**src/rtl/layer_gate_accum.sv**
```systemverilog
// layer_gate_accum
//   Sums the three evaluation points of ngates per-gate compute units into a
//   three-element field accumulator, one gate per cycle, modulo F_Q.
//   A round starts on a rising edge of en while idle. It then waits for every
//   gate to report ready and accumulates gates 0..ngates-1 in turn.
//
// Ports
//   clk          single clock, all state on its rising edge
//   rstb         synchronous active-low reset
//   en           start request (rising-edge detected, ignored while busy)
//   gate_ready   per-gate ready; only looked at on start and in WAIT
//   gate_in      element 3*g+k = gate g evaluated at point k (k = 0..2)
//   ready        idle and sum_out valid (drops combinationally on start)
//   ready_pulse  one-cycle pulse on the rising edge of ready
//   sum_out      element k = sum over gates of gate_in[3*g+k], mod F_Q

`ifndef F_NBITS
`define F_NBITS 8
`endif
`ifndef F_Q
`define F_Q 251
`endif

module layer_gate_accum #(
   parameter int ngates = 8,
   parameter int ngbits = (ngates > 1) ? $clog2(ngates) : 1
) (
   input  logic                clk,
   input  logic                rstb,
   input  logic                en,
   input  logic [ngates-1:0]   gate_ready,
   input  logic [`F_NBITS-1:0] gate_in [3*ngates-1:0],
   output logic                ready,
   output logic                ready_pulse,
   output logic [`F_NBITS-1:0] sum_out [2:0]
);

   localparam int         W = `F_NBITS;
   localparam logic [W:0] Q = (W+1)'(`F_Q);

   typedef enum logic [1:0] {IDLE, WAIT, ACC} state_t;

   state_t            state_q, state_d;
   logic [ngbits-1:0] cnt_q, cnt_d;
   logic [W-1:0]      sum_q [2:0];
   logic [W-1:0]      sum_d [2:0];
   logic [W-1:0]      acc_sum [2:0];
   logic              en_dly_q, en_dly_d;
   logic              ready_dly_q, ready_dly_d;
   logic              start;

   // Operands are canonical (< F_Q), so one conditional subtract suffices;
   // the extra carry bit keeps a+b from wrapping before the compare.
   function automatic logic [W-1:0] modadd(input logic [W-1:0] a, input logic [W-1:0] b);
      logic [W:0] s;
      s = {1'b0, a} + {1'b0, b};
      if (s >= Q) s = s - Q;
      return s[W-1:0];
   endfunction

   // Three evaluation points accumulate in parallel from the current gate.
   for (genvar k = 0; k < 3; k++) begin : g_pt
      assign acc_sum[k] = modadd(sum_q[k], gate_in[3*int'(cnt_q) + k]);
   end

   assign start       = en & ~en_dly_q & (state_q == IDLE);
   assign ready       = (state_q == IDLE) & ~start;
   assign ready_pulse = ready & ~ready_dly_q;
   assign sum_out     = sum_q;

   always_comb begin
      state_d     = state_q;
      cnt_d       = cnt_q;
      sum_d       = sum_q;
      en_dly_d    = en;
      ready_dly_d = ready;
      case (state_q)
         IDLE: begin
            if (start) begin
               sum_d   = '{default: '0};
               cnt_d   = '0;
               state_d = (&gate_ready) ? ACC : WAIT;
            end
         end
         WAIT: begin
            if (&gate_ready) state_d = ACC;
         end
         ACC: begin
            sum_d = acc_sum;
            // The counter parks on the last gate rather than wrapping; the
            // next start clears it.
            if (cnt_q == ngbits'(ngates - 1)) state_d = IDLE;
            else                              cnt_d   = cnt_q + ngbits'(1);
         end
         default: state_d = IDLE;
      endcase
   end

   // en_dly/ready_dly reset high so a level held across reset is not seen as
   // an edge, and no ready_pulse fires on the first idle cycle.
   always_ff @(posedge clk) begin
      if (!rstb) begin
         state_q     <= IDLE;
         cnt_q       <= '0;
         sum_q       <= '{default: '0};
         en_dly_q    <= 1'b1;
         ready_dly_q <= 1'b1;
      end else begin
         state_q     <= state_d;
         cnt_q       <= cnt_d;
         sum_q       <= sum_d;
         en_dly_q    <= en_dly_d;
         ready_dly_q <= ready_dly_d;
      end
   end

endmodule

```
**config.mk**
```make
export PLATFORM = asap7
export DESIGN_NAME = layer_gate_accum
export DESIGN_NICKNAME = d
export VERILOG_FILES = /design/src/rtl/layer_gate_accum.sv
export SDC_FILE = /design/constraint.sdc
export NUM_CORES = 1
export LEC_CHECK = 0
export ABC_CLOCK_PERIOD_IN_PS = 650
export BUFFER_PORTS_ARGS = -buffer_cell BUFx4_ASAP7_75t_R
export CAP_MARGIN = 20
export CORE_UTILIZATION = 42
export CORNER = BC
export DETAILED_ROUTE_END_ITERATION = 8
export PLACE_DENSITY = 0.72
export SYNTH_ARGS = -nofsm -noshare
export SYNTH_HDL_FRONTEND = slang
export SYNTH_SLANG_ARGS = --single-unit
```
**constraint.sdc**
```tcl
# times in ps, capacitances in fF
create_clock -name clk -period 650 [get_ports clk]
set_input_delay 97.5 -clock clk [delete_from_list [all_inputs] [get_ports clk]]
set_output_delay 97.5 -clock clk [all_outputs]
set_load 5 [all_outputs]
```
**asap7_excerpts/config.mk**
```make
# Excerpt of asap7/config.mk
# The design's config.mk overrides what is set with ?=.
export DONT_USE_CELLS          = *x1p*_ASAP7* *xp*_ASAP7*
export DONT_USE_CELLS          += SDF* ICG*
export PLACE_DENSITY ?= 0.60
export MIN_ROUTING_LAYER       ?= M2
export MIN_CLK_ROUTING_LAYER   ?= M4
export MAX_ROUTING_LAYER       ?= M7
```
**asap7_excerpts/tech.lef**
```lef
# Excerpt of asap7/lef/asap7_tech_1x_201209.lef
LAYER M1
  TYPE ROUTING ;
  DIRECTION VERTICAL ;
  PITCH 0.036 ;
  WIDTH 0.018 ;
END M1
LAYER M2
  TYPE ROUTING ;
  DIRECTION HORIZONTAL ;
  WIDTH 0.018 ;
  PITCH 0.045 0.036 ;
END M2
LAYER M3
  TYPE ROUTING ;
  DIRECTION VERTICAL ;
  PITCH 0.036 ;
  WIDTH 0.018 ;
END M3
LAYER M4
  TYPE ROUTING ;
  DIRECTION HORIZONTAL ;
  PITCH 0.048 ;
  WIDTH 0.024 ;
END M4
LAYER M5
  TYPE ROUTING ;
  DIRECTION VERTICAL ;
  PITCH 0.048 ;
  WIDTH 0.024 ;
END M5
LAYER M6
  TYPE ROUTING ;
  DIRECTION HORIZONTAL ;
  PITCH 0.064 ;
  WIDTH 0.032 ;
END M6
LAYER M7
  TYPE ROUTING ;
  DIRECTION VERTICAL ;
  PITCH 0.064 ;
  WIDTH 0.032 ;
  TYPE ROUTING ;
  DIRECTION VERTICAL ;
END M7
# Excerpt of asap7/lef/asap7sc7p5t_28_R_1x_220121a.lef
SITE asap7sc7p5t
  CLASS CORE ;
  SIZE 0.054 BY 0.270 ;
END asap7sc7p5t
```
**asap7_excerpts/setRC.tcl**
```tcl
# Excerpt of asap7/setRC.tcl
# kohm/um and fF/um, for estimates until the routed wires are extracted.
set_layer_rc -layer M2 -resistance 4.62311E-02 -capacitance 1.84542E-01
set_layer_rc -layer M3 -resistance 3.63251E-02 -capacitance 1.53955E-01
set_layer_rc -layer M4 -resistance 2.03083E-02 -capacitance 1.89434E-01
set_layer_rc -layer M5 -resistance 1.93005E-02 -capacitance 1.71593E-01
set_layer_rc -layer M6 -resistance 1.18619E-02 -capacitance 1.76146E-01
set_layer_rc -layer M7 -resistance 1.25311E-02 -capacitance 1.47030E-01
set_wire_rc -signal -resistance 3.23151E-02 -capacitance 1.73323E-01
set_wire_rc -clock -resistance 5.13971E-02 -capacitance 1.44549E-01
```
**asap7_excerpts/cells.lib**
```liberty
/* An excerpt, not the whole library; the values are those that the flow read. Cells: for some kinds
   of gate, the type with the most total area after synthesis of run 1. Some cells of the worst
   setup path after synthesis of run 1 are included. Some of that path's arcs have their delay
   table, in full. Units and nominal conditions, the same in each file, are given once. Other cells,
   attributes and tables are omitted. */
/* asap7/lib/NLDM/asap7sc7p5t_AO_RVT_FF_nldm_211120.lib.gz */
library (asap7sc7p5t_AO_RVT_FF_nldm_211120) {
  delay_model : table_lookup;
  capacitive_load_unit (1,ff);
  leakage_power_unit : "1pW";
  time_unit : "1ps";
  voltage_unit : "1V";
  nom_temperature : 0;
  nom_voltage : 0.77;
  operating_conditions (PVT_0P77V_0C) {
    process : 1;
    temperature : 0;
    voltage : 0.77;
  }
  cell (AO21x1_ASAP7_75t_R) {
    area : 0.08748;
    leakage_power () {
      value : 82.0151;
    }
    pin (Y) {
      direction : output;
      function : "(A1 * A2) + (B)";
    }
    pin (A1) {
      direction : input;
      capacitance : 0.620008;
    }
    pin (A2) {
      direction : input;
      capacitance : 0.634173;
    }
    pin (B) {
      direction : input;
      capacitance : 0.634463;
    }
  }
}
/* asap7/lib/NLDM/asap7sc7p5t_INVBUF_RVT_FF_nldm_220122.lib.gz */
library (asap7sc7p5t_INVBUF_RVT_FF_nldm_211120) {
  lu_table_template (delay_template_7x7_x1) {
    variable_1 : input_net_transition;
    variable_2 : total_output_net_capacitance;
  }
  cell (BUFx6f_ASAP7_75t_R) {
    area : 0.1458;
    pin (Y) {
      direction : output;
      function : "A";
      timing () {
        related_pin : "A";
        timing_sense : positive_unate;
        timing_type : combinational;
        cell_rise (delay_template_7x7_x1) {
          index_1 ("5, 10, 20, 40, 80, 160, 320");
          index_2 ("2.88, 5.76, 11.52, 23.04, 46.08, 92.16, 184.32");
          values ( \
            "11.1796, 12.8783, 15.8158, 21.211, 31.6714, 52.4367, 93.878", \
            "12.7552, 14.4453, 17.3573, 22.7503, 33.1754, 54.0266, 95.4381", \
            "15.2904, 17.0001, 19.9247, 25.3504, 35.7968, 56.5456, 97.9057", \
            "18.7636, 20.5212, 23.5191, 28.9429, 39.4394, 60.216, 101.649", \
            "23.2679, 25.1298, 28.2278, 33.6601, 44.03, 64.9119, 106.453", \
            "28.7549, 30.8306, 34.1025, 39.6278, 50.11, 70.8639, 112.367", \
            "34.8474, 37.2272, 40.9109, 46.8083, 57.3144, 77.7961, 119.399" \
          );
        }
      }
    }
    pin (A) {
      direction : input;
      capacitance : 1.33316;
    }
  }
}
/* asap7/lib/NLDM/asap7sc7p5t_OA_RVT_FF_nldm_211120.lib.gz */
library (asap7sc7p5t_OA_RVT_FF_nldm_211120) {
  cell (OA211x2_ASAP7_75t_R) {
    area : 0.11664;
    leakage_power () {
      value : 109.87;
    }
    pin (Y) {
      direction : output;
      function : "(A1 * B * C) + (A2 * B * C)";
    }
    pin (A1) {
      direction : input;
      capacitance : 0.541166;
    }
    pin (A2) {
      direction : input;
      capacitance : 0.570419;
    }
    pin (B) {
      direction : input;
      capacitance : 0.437017;
    }
    pin (C) {
      direction : input;
      capacitance : 0.447261;
    }
  }
}
/* asap7/lib/NLDM/asap7sc7p5t_SIMPLE_RVT_FF_nldm_211120.lib.gz */
library (asap7sc7p5t_SIMPLE_RVT_FF_nldm_250407) {
  lu_table_template (delay_template_7x7) {
    variable_1 : input_net_transition;
    variable_2 : total_output_net_capacitance;
  }
  cell (OR3x1_ASAP7_75t_R) {
    area : 0.08748;
    pin (Y) {
      direction : output;
      function : "(A) + (B) + (C)";
      timing () {
        related_pin : "C";
        timing_sense : positive_unate;
        timing_type : combinational;
        cell_rise (delay_template_7x7) {
          index_1 ("5, 10, 20, 40, 80, 160, 320");
          index_2 ("0.72, 1.44, 2.88, 5.76, 11.52, 23.04, 46.08");
          values ( \
            "10.8984, 13.0172, 16.9539, 24.597, 39.7322, 69.8969, 130.182", \
            "12.4113, 14.5187, 18.4588, 26.1108, 41.2496, 71.4242, 131.708", \
            "14.7393, 16.8763, 20.8382, 28.5118, 43.6501, 73.8288, 134.117", \
            "17.8005, 19.9272, 23.8788, 31.6035, 46.7855, 76.967, 137.253", \
            "21.6084, 23.808, 27.7813, 35.4523, 50.6587, 80.9471, 141.223", \
            "25.9716, 28.3187, 32.3584, 40.0004, 55.161, 85.4312, 145.828", \
            "30.2897, 32.9938, 37.2937, 44.9949, 60.1858, 90.4715, 150.883" \
          );
        }
      }
    }
    pin (A) {
      direction : input;
      capacitance : 0.653695;
    }
    pin (B) {
      direction : input;
      capacitance : 0.613187;
    }
    pin (C) {
      direction : input;
      capacitance : 0.646268;
    }
  }
}
/* asap7/lib/NLDM/asap7sc7p5t_SEQ_RVT_FF_nldm_220123.lib */
library (asap7sc7p5t_SEQ_RVT_FF_nldm_220123) {
  cell (DFFHQNx1_ASAP7_75t_R) {
    area : 0.2916;
    leakage_power () {
      value : 150.698;
    }
    pin (QN) {
      direction : output;
      function : "IQN";
    }
    pin (CLK) {
      direction : input;
      capacitance : 0.52201;
    }
    pin (D) {
      direction : input;
      capacitance : 0.62135;
    }
    ff (IQN,IQNN) {
      clocked_on : "CLK";
      next_state : "!D";
    }
  }
}
```
# After elaboration in Yosys (flattened, before gate mapping)
# Index checks and enable logic that the tools add are counted.
dict set report classes {
  magnitude_cmp 6
  n_mux 22
  add_sub_neg 9
  eq_ne 7
  n_reduce_logical 6
  bitwise_logic 7
  multipliers 1
}
# operator count
set op_table {}
lappend op_table {{$bmux 8 s5} 3}
lappend op_table {{$mux 8} 9}
lappend op_table {{$lt 32x7->1 const B} 2}
lappend op_table {{$pmux 24 s2} 1}
lappend op_table {{$add 32x2->32 const B} 1}
lappend op_table {{$add 8x8->9} 3}
lappend op_table {{$ge 9x8->1 const B} 3}
lappend op_table {{$mux 24} 1}
lappend op_table {{$sub 8x8->8 const B} 3}
lappend op_table {{$mux 2} 4}
lappend op_table {{$ne 2x2->1 const B} 4}
lappend op_table {{$reduce_and 8->1} 1}
lappend op_table {{$add 5x2->6 const B} 1}
lappend op_table {{$lt 6x6->1 const B} 1}
lappend op_table {{$mux 3} 2}
lappend op_table {{$pmux 2 s3} 1}
lappend op_table {{$pmux 3 s2} 1}
lappend op_table {{$reduce_and 3->1} 2}
lappend op_table {{$mul 2x3->5 const A} 1}
lappend op_table {{$and 1x1->1} 4}
lappend op_table {{$add 3x1->3 const B} 1}
lappend op_table {{$eq 3x3->1 const B} 1}
lappend op_table {{$not 1->1} 3}
lappend op_table {{$eq 2x1->1 const B} 1}
lappend op_table {{4 further kinds} 4}
dict set report totals {
  regBits 31
  word_cells 65
}

# Longest topological paths before layout
# Gate-level depths: netlist of run 1.
dict set report depth {
  depth_word 9
  depth_mapped 21
}

# Worst setup path after synthesis of run 1
# OpenSTA, ideal clock, no wires.
dict set report synth_path {
  path_kind {input port to flip-flop}
  start {input gate_in[33] (netlist bit)}
  end {register sum_q (netlist bit sum_out[3])}
  setup_ps 15.4
  n_path_buf 1
  path_slack_ps 155.4
  cell_stages 18
  required_time_ps 634.6
  arrival_ps 479.2
  cell_sequence {NAND2x1 > OA211x2 > OR4x1 > OA21x2 > AO221x1 > INVx2 > FAx1 > AND2x2 > OA211x2 > OR4x1 > AOI21x1 > AO211x2 > AO21x1 > OR3x1 > OA31x2 > BUFx6f > AO221x1 > AND4x1}
}
dict set report synth_via {
  elab_chain_len 7
  word_cells_on_any_way 8
  cone_classes {2 x add/sub; 1 x order compare; 5 x mux}
}
# element line
set synth_rtl {}
lappend synth_rtl {{start: declaration} 32} ;# input logic [`F_NBITS-1:0] gate_in [3*ngates-1:0],
lappend synth_rtl {{$bmux 8 s5 (*)} 63} ;# assign acc_sum[k] = modadd(sum_q[k], gate_in[3*int'(cnt_q) + k]);
lappend synth_rtl {{$mux 8 (not written as such) (*) (2 in a row)} 63}
lappend synth_rtl {{$add 8x8->9 (*)} 56} ;# s = {1'b0, a} + {1'b0, b};
lappend synth_rtl {{$sub 8x8->8 or $ge 9x8->1 (tied branches)} 57} ;# if (s >= Q) s = s - Q;
lappend synth_rtl {{$mux 8 (*)} 57}
lappend synth_rtl {{$pmux 24 s2 (*)} 77} ;# case (state_q)
lappend synth_rtl {{end signal: assignment} 111} ;# sum_q <= sum_d;
lappend synth_rtl {{end: declaration} 45} ;# logic [W-1:0] sum_q [2:0];
# Mark *: on every way between the ends. The rest lies on a longest branch, timed or not. The select of a mux whose other input is x is not followed.
# A chain may end at the register's enable or synchronous reset.

# Worst setup path after layout of run 1
dict set report layout_path {
  start {register cnt_q[1]}
  end {register sum_q (netlist bit sum_out[3])}
}
dict set report layout_via {
  elab_chain_len 8
  word_cells_on_any_way 9
  cone_classes {2 x add/sub; 1 x mul; 1 x order compare; 5 x mux}
}
# element line
set layout_rtl {}
lappend layout_rtl {{start: declaration} 44} ;# logic [ngbits-1:0] cnt_q, cnt_d;
lappend layout_rtl {{start signal: assignment} 110} ;# cnt_q <= cnt_d;
lappend layout_rtl {{$mul 2x3->5 (*)} 63}
lappend layout_rtl {{$bmux 8 s5 (*)} 63}
lappend layout_rtl {{$mux 8 (not written as such) (*) (2 in a row)} 63}
lappend layout_rtl {{$add 8x8->9 (*)} 56}
lappend layout_rtl {{$sub 8x8->8 or $ge 9x8->1 (tied branches)} 57}
lappend layout_rtl {{$mux 8 (*)} 57}
lappend layout_rtl {{$pmux 24 s2 (*)} 77}
# Marks and branches as above.

# Cells and area after synthesis of run 1, for the excerpt's cell types
# cell count total_area_um2
set synth_cell_usage {}
lappend synth_cell_usage {OA211x2 97 11.314}
lappend synth_cell_usage {DFFHQNx1 31 9.040}
lappend synth_cell_usage {AO21x1 97 8.486}
lappend synth_cell_usage {OR3x1 57 4.986}
lappend synth_cell_usage {BUFx6f 4 0.583}
lappend synth_cell_usage {{types not in the excerpt (41)} 831 84.214}
lappend synth_cell_usage {total 1117 118.623}

# Slew, load and delay along the worst setup path after synthesis of run 1
# OpenSTA, ideal clock, no wires.
dict set report synth_launch {
  path_kind {input port to flip-flop}
  input_arrival_ps 97.5
}
# cell pins edges input_slew_ps fanout load_cap_fF cell_delay_ps
set synth_path_arcs {}
lappend synth_path_arcs {NAND2x1 {B to Y} {rise to fall} 0.0 2 0.86 4.2}
lappend synth_path_arcs {OA211x2 {B to Y} {fall to fall} 7.4 1 0.61 24.7}
lappend synth_path_arcs {OR4x1 {C to Y} {fall to fall} 9.2 1 0.63 25.4}
lappend synth_path_arcs {OA21x2 {B to Y} {fall to fall} 9.4 1 0.49 12.6}
lappend synth_path_arcs {AO221x1 {A2 to Y} {fall to fall} 5.8 5 4.54 32.4}
lappend synth_path_arcs {INVx2 {A to Y} {fall to rise} 26.9 2 3.32 13.3}
lappend synth_path_arcs {FAx1 {B to CON} {rise to fall} 16.2 6 5.15 33.6}
lappend synth_path_arcs {AND2x2 {B to Y} {fall to fall} 61.1 2 1.22 26.8}
lappend synth_path_arcs {OA211x2 {A2 to Y} {fall to fall} 8.6 1 0.66 21.7}
lappend synth_path_arcs {OR4x1 {A to Y} {fall to fall} 9.3 3 2.25 28.1}
lappend synth_path_arcs {AOI21x1 {B to Y} {fall to rise} 17.6 3 2.73 16.7}
lappend synth_path_arcs {AO211x2 {B to Y} {rise to rise} 22.9 3 1.76 23.1}
lappend synth_path_arcs {AO21x1 {A1 to Y} {rise to rise} 10.5 4 2.94 19.7}
lappend synth_path_arcs {OR3x1 {C to Y} {rise to rise} 20.4 3 3.15 21.6}
lappend synth_path_arcs {OA31x2 {A3 to Y} {rise to rise} 21.0 2 1.97 23.7}
lappend synth_path_arcs {BUFx6f {A to Y} {rise to rise} 11.3 10 9.61 16.7}
lappend synth_path_arcs {AO221x1 {C to Y} {rise to rise} 13.0 1 0.63 15.7}
lappend synth_path_arcs {AND4x1 {D to Y} {rise to rise} 10.0 1 0.62 21.7}
dict set report synth_path_end {
  arrival_ps 479.2
  required_time_ps 634.6
  path_slack_ps 155.4
}

==> run summary, run 1 <==
Seq/Total Area, Yosys = 7.62%
RSZ-0062 raised after global routing = false
Slew HR = 65.8%
max_cap viols = 0
DRC errors left = 0
clock-pin slew on the worst setup and hold paths = 16 ps
largest stage delay on the critical path = 78 ps
clk_skew = 2.81 ps
global route overflow = 0
fin nets = 1488
drt pass-1 iters = 4
setup TNS = 0 ps
Synth Flop Type = DFFHQNx1
FF+latch count, synth = 31
IO buf count = 228
IO Count = 229
CTS tree = built
syn_nets = 1323
final setup fails = 0
Placer Congestion = 0.596
worst-margin pin slew = 109 ps
top cells by count, synth = 112 x INVx1, 97 x AO21x1, 97 x NAND2x1, 97 x OA211x2, 92 x AND2x2
Post-DRT Antenna Nets = 0
M4 wire len = 520 um
worst path required time = 684 ps
Total GRT Usage = 12.0%
layout cell share with drive strength beyond 1 = 48.7%
final hold violation count = 0
top cell type's share of synthesized area = 9.54%
# clock sinks = 31
synthesized cell area = 119 um^2
register area = 9.08 um^2
Die X = 18.8 um
Avg Synthesized Cell Area = 0.106 um^2
post-DR vias/cell = 8.15
post-CTS sizing = 0
TritonCTS Buffers = 5
initial core utilization = 43.0%
Worst-Skew Late Latency = 42 ps
via count = 11500
Gate Count Post-Synth = 1117
CTS Buffer Depth = 2
hold buffers post-CTS = 0
CP endpoint kind = flop
dpl hpwl = 2.96 mm
die area = 354 um^2
FFs w/ async S/R, synth = 0%
top layer in use = M5
PwrDens = 1850 mW/mm^2
total chip power = 0.000260 W
drt wl/cell = 2.57 um
# rows = 61
Crit path arrival time = 580 ps
CTS H-tree lvls = 2
DP Cell Count = 1397
ANT cells = 0
wire length on M3 = 1.70 mm
Startpoint Class = flop
first-pass GRT wire length = 5.36 mm
largest net degree at the start of global routing = 52
CP max stage cell = DFFHQNx3
fin crit share = 84.1%
critical path class = flop to flop
Max Slew Vio Count = 0
crit path time final = 547 ps
fin cells = 1405
Layout area overhead = 18.4%
VDD IR-drop max = 1020 uV
CTS root buffer = BUFx4
Fillers = 1522
vias in the first global route = 10300
core box area = 276 um^2
ranking of synthesized cells by area = OA211x2 9.5%, DFFHQNx1 7.6%, AO21x1 7.2%
most common cell in the synthesized netlist = INVx1
crit path max fanout = 51
Yosys cell types = 46
DRT M2 WL = 1.21 mm
cell taking the most area after synthesis = OA211x2
synth warn = 1
crit-path cells = BUFx6f, NAND2x1, OA211x2, OR4x1, OA21x2, AO221x1, INVx2, FAx1, AND2x2, OA211x2, OR4x1, AOI21x1, AO211x2, AO21x1, OR3x1, OA31x2, AO221x1, AND4x1
status = finished clean
static leakage = 98.7 nW
min-delay worst type = flop to flop
fmax = 1830 MHz
area of the multi-input gates = 97.0 um^2
Post-Route WL = 3.61 mm
# Post-CTS Setup Buffers = 0
die height = 18.8 um
DR iter-0 viols = 265
final timing paths:
check                   start     endpoint  slack, ps  cells after the start
hold reg to reg   sum_out[15]  sum_out[15]         46                      2
hold / removal    sum_out[15]  sum_out[15]         46                      2
setup reg to reg     cnt_q[1]   sum_out[3]        103                     18
setup / recovery     cnt_q[1]   sum_out[3]        103                     18
layout make-up:
cell class	instances	share of cell area, %
clock inverters	1	0.0519
repair buffers	243	17.8
clock buffers	7	0.467
multi-input cells	885	69.1
inverters	116	3.66
flip-flops and latches	31	6.47
well taps	122	2.53
per-layer routing:
layer / global-route usage (%) / vias up
M1: - / 4370
M7: 0 / -
M6: 0 / 0
M5: 2.85 / 0
M3: 24.6 / 990
M4: 3.72 / 151
M2: 27.2 / 5941
sequential cells by signal, summed over array words and instances (netlist names):
signal / flops
en_dly_q: 1
state_q: 2
cnt_q: 3
ready_dly_q: 1
sum_out: 24
placed cells by master, fill, tap and decap left out, types with 5 or more instances in the layout:
master / Yosys / final
AO21x1: 97 / 97
BUFx4: 0 / 233
AOI221x1: 5 / 5
AOI22x1: 5 / 5
OA211x2: 97 / 97
OR2x2: 35 / 35
OR3x1: 57 / 57
NAND2x1: 97 / 97
OA21x2: 59 / 59
OA31x2: 10 / 10
AND4x1: 16 / 16
OAI21x1: 31 / 31
DFFHQNx1: 31 / 29
NOR3x1: 7 / 7
AO211x2: 5 / 5
AO31x2: 7 / 7
XOR2x2: 5 / 5
AND3x1: 47 / 47
OAI22x1: 9 / 9
AOI211x1: 12 / 12
BUFx6f: 4 / 6
AO221x1: 33 / 33
INVx1: 112 / 112
OR4x1: 21 / 21
XNOR2x2: 33 / 33
AOI21x1: 25 / 25
MAJx2: 11 / 11
AND2x2: 92 / 92
AO32x1: 15 / 15
NOR2x1: 24 / 24
BUFx3: 24 / 9
per-stage QoR:
stage | cell area, um^2 | util, % | hold WS [ps] | setup slack (ps)
detailed placement | 140 | 50.7 | 46.1 | 109
global placement | 140 | 50.7 | 45.4 | 115
CTS | 140 | 50.9 | 46.5 | 113
global route | 140 | 50.9 | 47.1 | 88.3
floorplan | 119 | - | 44.2 | 155
finish | 140 | 50.9 | 46.2 | 103
cells by family (layout without fill, tap and decap cells):
family          count (synthesis)  count (layout)  share of synthesized area (%)
simple gates                  406             406                           31.3
buf+inv                       201             367                           10.6
compound gates                424             424                           43.1
xor+xnor                       41              41                           5.58
flops                          31              31                           7.62
fa+ha+maj                      14              14                           1.73
where the power goes:
group          switching [W]  total (W)  internal [W]
registers        0.000000674  0.0000728     0.0000721
clock network      0.0000262  0.0000493     0.0000231
logic              0.0000558   0.000137     0.0000815
critical path, delay by kind of cell (launching register included):
kind | cells | cell delay [ps]
AO/OA/AOI/OAI | 9 | 216
adder cells (fa/ha/maj) | 1 | 37
buffers and inverters | 2 | 51
flip-flops | 1 | 78
AND/OR/NAND/NOR | 6 | 138
(Power assumes the default switching activity.)
==> run 2: changes to the inputs <==
Settings changed: ABC_AREA set to 1, ABC_CLOCK_PERIOD_IN_PS 650 to 450, PLACE_DENSITY 0.72 to 0.73.
Clock period 650 ps to 450 ps, I/O delays scaled along.
==> run 2 against run 1 <==
Register-to-register slack got worse by 99 ps. Total power increased to 3.0 times the previous value. Via count increased by 22%. Core utilization increased by 2.0 points. Critical endpoint is now sum_out[19]. Largest cell class unchanged.
==> run summary, run 2 <==
status = finished clean
CTS Buffer Depth = 2 (unchanged)
PwrDens = 4140 mW/mm^2 (+120%)
worst path required time = 483 ps (-201 ps)
vias in the first global route = 12500 (+21%)
Avg Synthesized Cell Area = 0.101 um^2 (-5.3%)
global route overflow = 0 (unchanged)
setup slack, reg-to-reg = 4 ps (-99 ps)
Total GRT Usage = 11.9% (-0.14 points)
drt wl/cell = 2.34 um (-9.0%)
Worst Slack Setup Final = 4.48 ps (-99.0 ps)
synth warn = 1 (unchanged)
Post-DRT Antenna Nets = 0 (unchanged)
VDD IR-drop max = 1470 uV (+44%)
Synth Flop Type = DFFHQNx1
Crit path arrival time = 478 ps (-102 ps)
min-delay worst type = input port to flop
clock-pin slew on the worst setup and hold paths = 19 ps (+2 ps)
worst-margin pin slew = 134 ps (+24.8 ps)
wire length on M3 = 2.14 mm (+26%)
DRC errors left = 0 (unchanged)
Critical path destination = sum_out[19]
max_cap viols = 0 (unchanged)
final hold violation count = 0 (unchanged)
top cell type's share of synthesized area = 16.5% (+6.9 points)
synthesized cell area = 149 um^2 (+25%)
static leakage = 134 nW (+36%)
register area = 9.07 um^2 (-0.16%)
post-route cell area = 185 um^2 (+32%)
CP Launch Point = cnt_q[0]
initial core utilization = 42.5% (-0.52 points)
Final Core Density = 52.9% (+2.0 points)
reg2reg path depth = 23 (+5)
cell taking the most area after synthesis = NAND2x1
IO Count = 229 (unchanged)
Gate Count Post-Synth = 1479 (+32%)
Layout area overhead = 24.4%
# rows = 69 (+13%)
dpl ws = -4.18 ps (-114 ps)
max reg flops = 24 (unchanged)
final setup fails = 0 (unchanged)
most common cell in the synthesized netlist = NAND2x1
dpl hpwl = 3.62 mm (+22%)
area of the multi-input gates = 125 um^2 (+29%)
ranking of synthesized cells by area = NAND2x1 16%, OAI21x1 14%, AOI21x1 11%
crit path max fanout = 8 (-84%)
hold buffers post-CTS = 0 (unchanged)
drt pass-1 iters = 4 (unchanged)
Yosys cell types = 41 (-11%)
commonest non-fill, non-tap cells in the layout = 269 x NAND2x1, 235 x BUFx4, 181 x INVx1
end of the worst register-to-register path = sum_out[19]
CTS root buffer = BUFx4
leading cell type in the layout, fill and taps excluded = NAND2x1
Post-Route WL = 4.44 mm (+23%)
ANT cells = 0 (unchanged)
clk_skew = 3.39 ps (+0.577 ps)
CP endpoint kind = flop
critical path class = flop to flop
setup TNS = 0 ps (unchanged)
CTS tree = built
crit path time final = 446 ps (-101 ps)
Die X = 20.8 um (+11%)
Max Slew Vio Count = 0 (unchanged)
syn_nets = 1685 (+27%)
fin crit share = 99.0% (+15 points)
Placer Congestion = 0.620 (+4.0%)
IO buf count = 228 (unchanged)
FFs w/ async S/R, synth = 0% (unchanged)
first-pass GRT wire length = 6.57 mm (+23%)
M4 wire len = 631 um (+21%)
Worst-Skew Late Latency = 43 ps (about the same)
TritonCTS Buffers = 5 (unchanged)
fmax = 2240 MHz (+23%)
Seq/Total Area, Yosys = 6.07% (-1.5 points)
Startpoint Class = flop
fin nets = 1966 (+32%)
top cells by count, synth = 280 x NAND2x1, 185 x INVx1, 179 x OAI21x1, 154 x NOR2x1, 144 x AOI21x1
layout cell share with drive strength beyond 1 = 34.2% (-14 points)
largest net degree at the start of global routing = 77 (+48%)
# clock sinks = 31 (unchanged)
die height = 20.8 um (+11%)
die area = 434 um^2 (+23%)
Reg-to-Reg Start = cnt_q[0]
via count = 14000 (+22%)
DP Area = 175 um^2 (+25%)
CTS H-tree lvls = 2 (unchanged)
FF+latch count, synth = 31 (unchanged)
Fillers = 1853 (+22%)
DRT M2 WL = 1.51 mm (+25%)
core box area = 350 um^2 (+27%)
DR iter-0 viols = 186 (-30%)
post-DR vias/cell = 7.35 (-9.9%)
Slew HR = 58.1% (-7.7 points)
==> run 2: cell count changes after synthesis, moves of 73 or more <==
| cell | before | now |
|---|---|---|
| AOI21x1 | 25 | 144 |
| INVx1 | 112 | 185 |
| NAND2x1 | 97 | 280 |
| NOR2x1 | 24 | 154 |
| OA211x2 | 97 | 7 |
| OAI21x1 | 31 | 179 |
==> run 2: per-stage QoR <==
stage / hold slack (ps) / cells / power, W
after floorplan: 54.2 / 1479 / 0.000522
after global placement: 53.4 / 1824 / 0.000636
after detailed placement: 54.5 / 1824 / 0.000642
after CTS: 40.4 / 1838 / 0.000728
after global routing: 40.7 / 1899 / 0.000790
final: 42.8 / 1899 / 0.000767
==> run 2: timing repair <==
action	in CTS	in global routing
setup buffers	6	57
endpoints found under the setup margin	12	23
pin swaps	0	63
gates resized for setup	0	58
cloned	0	4
==> run 2: kinds of logic after synthesis <==
group	synth area share [%]
adder cells (fa/ha/maj)	0.500
flip-flops	6.07
buffers and inverters	10.7
AND/OR/NAND/NOR	37.3
XOR/XNOR	4.76
AO/OA/AOI/OAI	40.7
==> run 2: layer usage <==
layer  track usage, %  vias up  share of wire (%)
M1                  -     5387                  -
M2               27.2     7331                 34
M3               24.0     1067                 48
M4               3.89      161                 14
M5               2.22        4                3.5
M6                  0        0                  0
M7                  0        -                  0
==> run 2: layout make-up <==
type,count,share of cell area (%)
Multi-Input combinational cell,1172,67.5
Timing Repair Buffer,356,20.2
Sequential cell,31,4.90
Inverter,194,4.74
Tap cell,138,2.17
Clock buffer,6,0.402
Clock inverter,2,0.0945
==> run 2: worst min-delay path by stage <==
stage / start / to / slack [ps] / cells after the start
after global routing: rstb / ready_dly_q / 41 / 2
after floorplan: state_q[1] / state_q[0] / 54 / 2
after CTS: rstb / ready_dly_q / 40 / 2
after detailed placement: sum_out[14] / sum_out[14] / 54 / 3
after global placement: sum_out[15] / sum_out[15] / 53 / 3
final: rstb / ready_dly_q / 43 / 2
==> run 2: power by group <==
part | internal [W] | switching [W]
Combinational | 0.000263 | 0.000311
Clock | 0.0000445 | 0.0000435
Sequential | 0.000104 | 0.000000688
==> run 2: critical path: stages, from the launching register on <==
cell and delay, ps:
DFFHQNx3 51, BUFx3 18, XNOR2x2 39, NAND2x1 19, OAI21x1 27, BUFx3 23, NOR2x2 8, NOR2x1 10
OAI21x1 15, NAND2x1 12, FAx1 23, INVx1 16, NAND3x1 21, NAND2x1 16, NAND2x1 18, OAI21x1 16
NOR2x2 12, NAND2x2 9, NOR2x1 10, AOI21x1 16, BUFx6f 19, NOR2x1 9, OAI21x1 8, AOI21x1 10
==> run 3: changes to the inputs <==
Settings changed: MAX_ROUTING_LAYER set to M5.
==> run 3 against run 2 <==
The run now ends with setup timing unresolved. Total power increased by 1.2%. Maximum frequency decreased by 1.5%. Cell count decreased by 1.2%. Clock skew fell by 1.1 ps. Clock power is 24% higher. Non-clock buffer count is 23 lower. Setup slack worse by 7.0 ps. Sequential cell count is the same. Register-to-register slack got worse by 7 ps. Critical path depth unchanged. Hold slack improved by 0.11 ps. Largest cell class unchanged.
==> run summary, run 3 (synthesis gave the netlist of run 2 again) <==
DRC errors left = 0 (unchanged)
Die X = 20.8 um (unchanged)
critical path class = flop to flop
layout cell share with drive strength beyond 1 = 32.9% (-1.3 points)
TritonCTS Buffers = 5 (unchanged)
Fillers = 1849 (-0.22%)
CTS root buffer = BUFx4
DR iter-0 viols = 192 (+3.2%)
RSZ-0062 raised after global routing = true
CTS H-tree lvls = 2 (unchanged)
Total GRT Usage = 15.4% (+3.5 points)
Post-DRT Antenna Nets = 0 (unchanged)
CTS Buffer Depth = 2 (unchanged)
post-route cell area = 183 um^2 (-1.0%)
final setup fails = 3 (+3)
total chip power = 0.000776 W (+1.2%)
Placer Congestion = 0.698 (+13%)
fin nets = 1943 (-1.2%)
Slew HR = 25.3% (-33 points)
PwrDens = 4230 mW/mm^2 (+2.2%)
status = complete, but fails checks
ANT cells = 0 (unchanged)
crit path time final = 452 ps (+6.95 ps)
# rows = 69 (unchanged)
Crit path arrival time = 482 ps (+3 ps)
setup TNS = -2.67 ps (-2.67 ps)
crit path max fanout = 45 (+37)
fmax = 2210 MHz (-1.5%)
fin crit share = 101% (+1.5 points)
Max Slew Vio Count = 0 (unchanged)
CP endpoint kind = flop
dpl hpwl = 3.59 mm (-0.75%)
core box area = 350 um^2 (unchanged)
CTS tree = built
largest net degree at the start of global routing = 76 (-1.3%)
clk_skew = 2.30 ps (-1.09 ps)
final hold violation count = 0 (unchanged)
failing checks = setup timing
IO buf count = 228 (unchanged)
commonest non-fill, non-tap cells in the layout = 268 x NAND2x1, 233 x BUFx4, 185 x INVx1
IO Count = 229 (unchanged)
worst path required time = 479 ps (-4 ps)
VDD IR-drop max = 1780 uV (+21%)
hold path depth = 2 (unchanged)
Worst Slack Setup Final = -2.47 ps (-6.95 ps)
post-DR vias/cell = 7.34 (about the same)
drt wl/cell = 2.32 um (-0.73%)
vias in the first global route = 12300 (-1.5%)
clock-pin slew on the worst setup and hold paths = 18 ps (about the same)
global route overflow = 0 (unchanged)
via count = 13800 (-1.3%)
min-delay worst type = input port to flop
max reg flops = 24 (unchanged)
die area = 434 um^2 (unchanged)
# clock sinks = 31 (unchanged)
dpl ws = -6.09 ps (-1.91 ps)
Post-Route WL = 4.36 mm (-1.9%)
DP Area = 175 um^2 (about the same)
static leakage = 132 nW (-1.2%)
leading cell type in the layout, fill and taps excluded = NAND2x1
first-pass GRT wire length = 6.51 mm (-1.0%)
Worst-Skew Late Latency = 42 ps (about the same)
reg2reg path depth = 23 (unchanged)
drt pass-1 iters = 4 (unchanged)
Startpoint Class = flop
die height = 20.8 um (unchanged)
max_cap viols = 0 (unchanged)
Layout area overhead = 23.2%
worst-margin pin slew = 239 ps (+105 ps)
initial core utilization = 42.5% (unchanged)
run 3: layout make-up:
type	instances	area (um^2)	share of cell area, %
repair buffers	333	35.6	19.4
inverters	194	8.72	4.76
clock buffers	8	1.18	0.644
multi-input cells	1172	125	68.0
flip-flops and latches	31	9.08	4.96
well taps	138	4.02	2.20
run 3: power by group:
| part | internal (W) | switching [W] |
|---|---|---|
| Clock | 0.0000667 | 0.0000419 |
| Combinational | 0.000259 | 0.000303 |
| Sequential | 0.000105 | 0.000000968 |
| Total | 0.000430 | 0.000346 |
run 3: critical path, stage by stage (launching register included):
cell	delay [ps]
DFFHQNx3	54
BUFx6f	18
BUFx3	17
BUFx12f	15
AND2x2	33
AOI21x1	13
NOR2x1	12
OAI21x1	12
INVx1	9
OAI21x1	12
NAND2x1	14
FAx1	22
INVx1	15
NAND3x1	21
NAND2x1	17
NAND2x1	18
OAI21x1	16
NOR2x2	12
NAND2x2	8
NOR2x1	9
AOI21x1	24
NAND2x1	20
NAND3x1	10
AOI21x1	9
run 3: final timing paths:
| path | start | to | slack, ps |
|---|---|---|---|
| max reg2reg | cnt_q[0] | sum_out[17] | -2 |
| min | rstb | ready_dly_q | 43 |
| max | cnt_q[0] | sum_out[17] | -2 |
| min reg2reg | sum_out[15] | sum_out[15] | 54 |
run 3: timing repair:
item / 4_1_cts / 5_1_grt
resized for setup: 0 / 40
gates cloned: 0 / 3
endpoints found under the setup margin: 6 / 23
setup buffers: 2 / 45
pin swaps: 0 / 45
hold buffers: 0 / 0
run 3: stage by stage:
step | hold slack [ps] | util, % | std cells
detailed placement | 54.2 | 50.0 | 1818
CTS | 40.6 | 50.4 | 1828
floorplan | 54.2 | - | 1479
global route | 39.3 | 52.4 | 1876
global placement | 53.9 | 50.0 | 1818
finish | 42.9 | 52.4 | 1876
run 3: metal layers:
layer	share of wire [%]	routed length, um	global-route usage (%)	up-vias
M1	-	-	-	5342
M3	47	2050	23.2	1043
M4	15	632	4.48	157
M7	0	0	-	-
M6	0	0	-	0
M2	35	1500	26.8	7231
M5	4.0	173	2.95	0
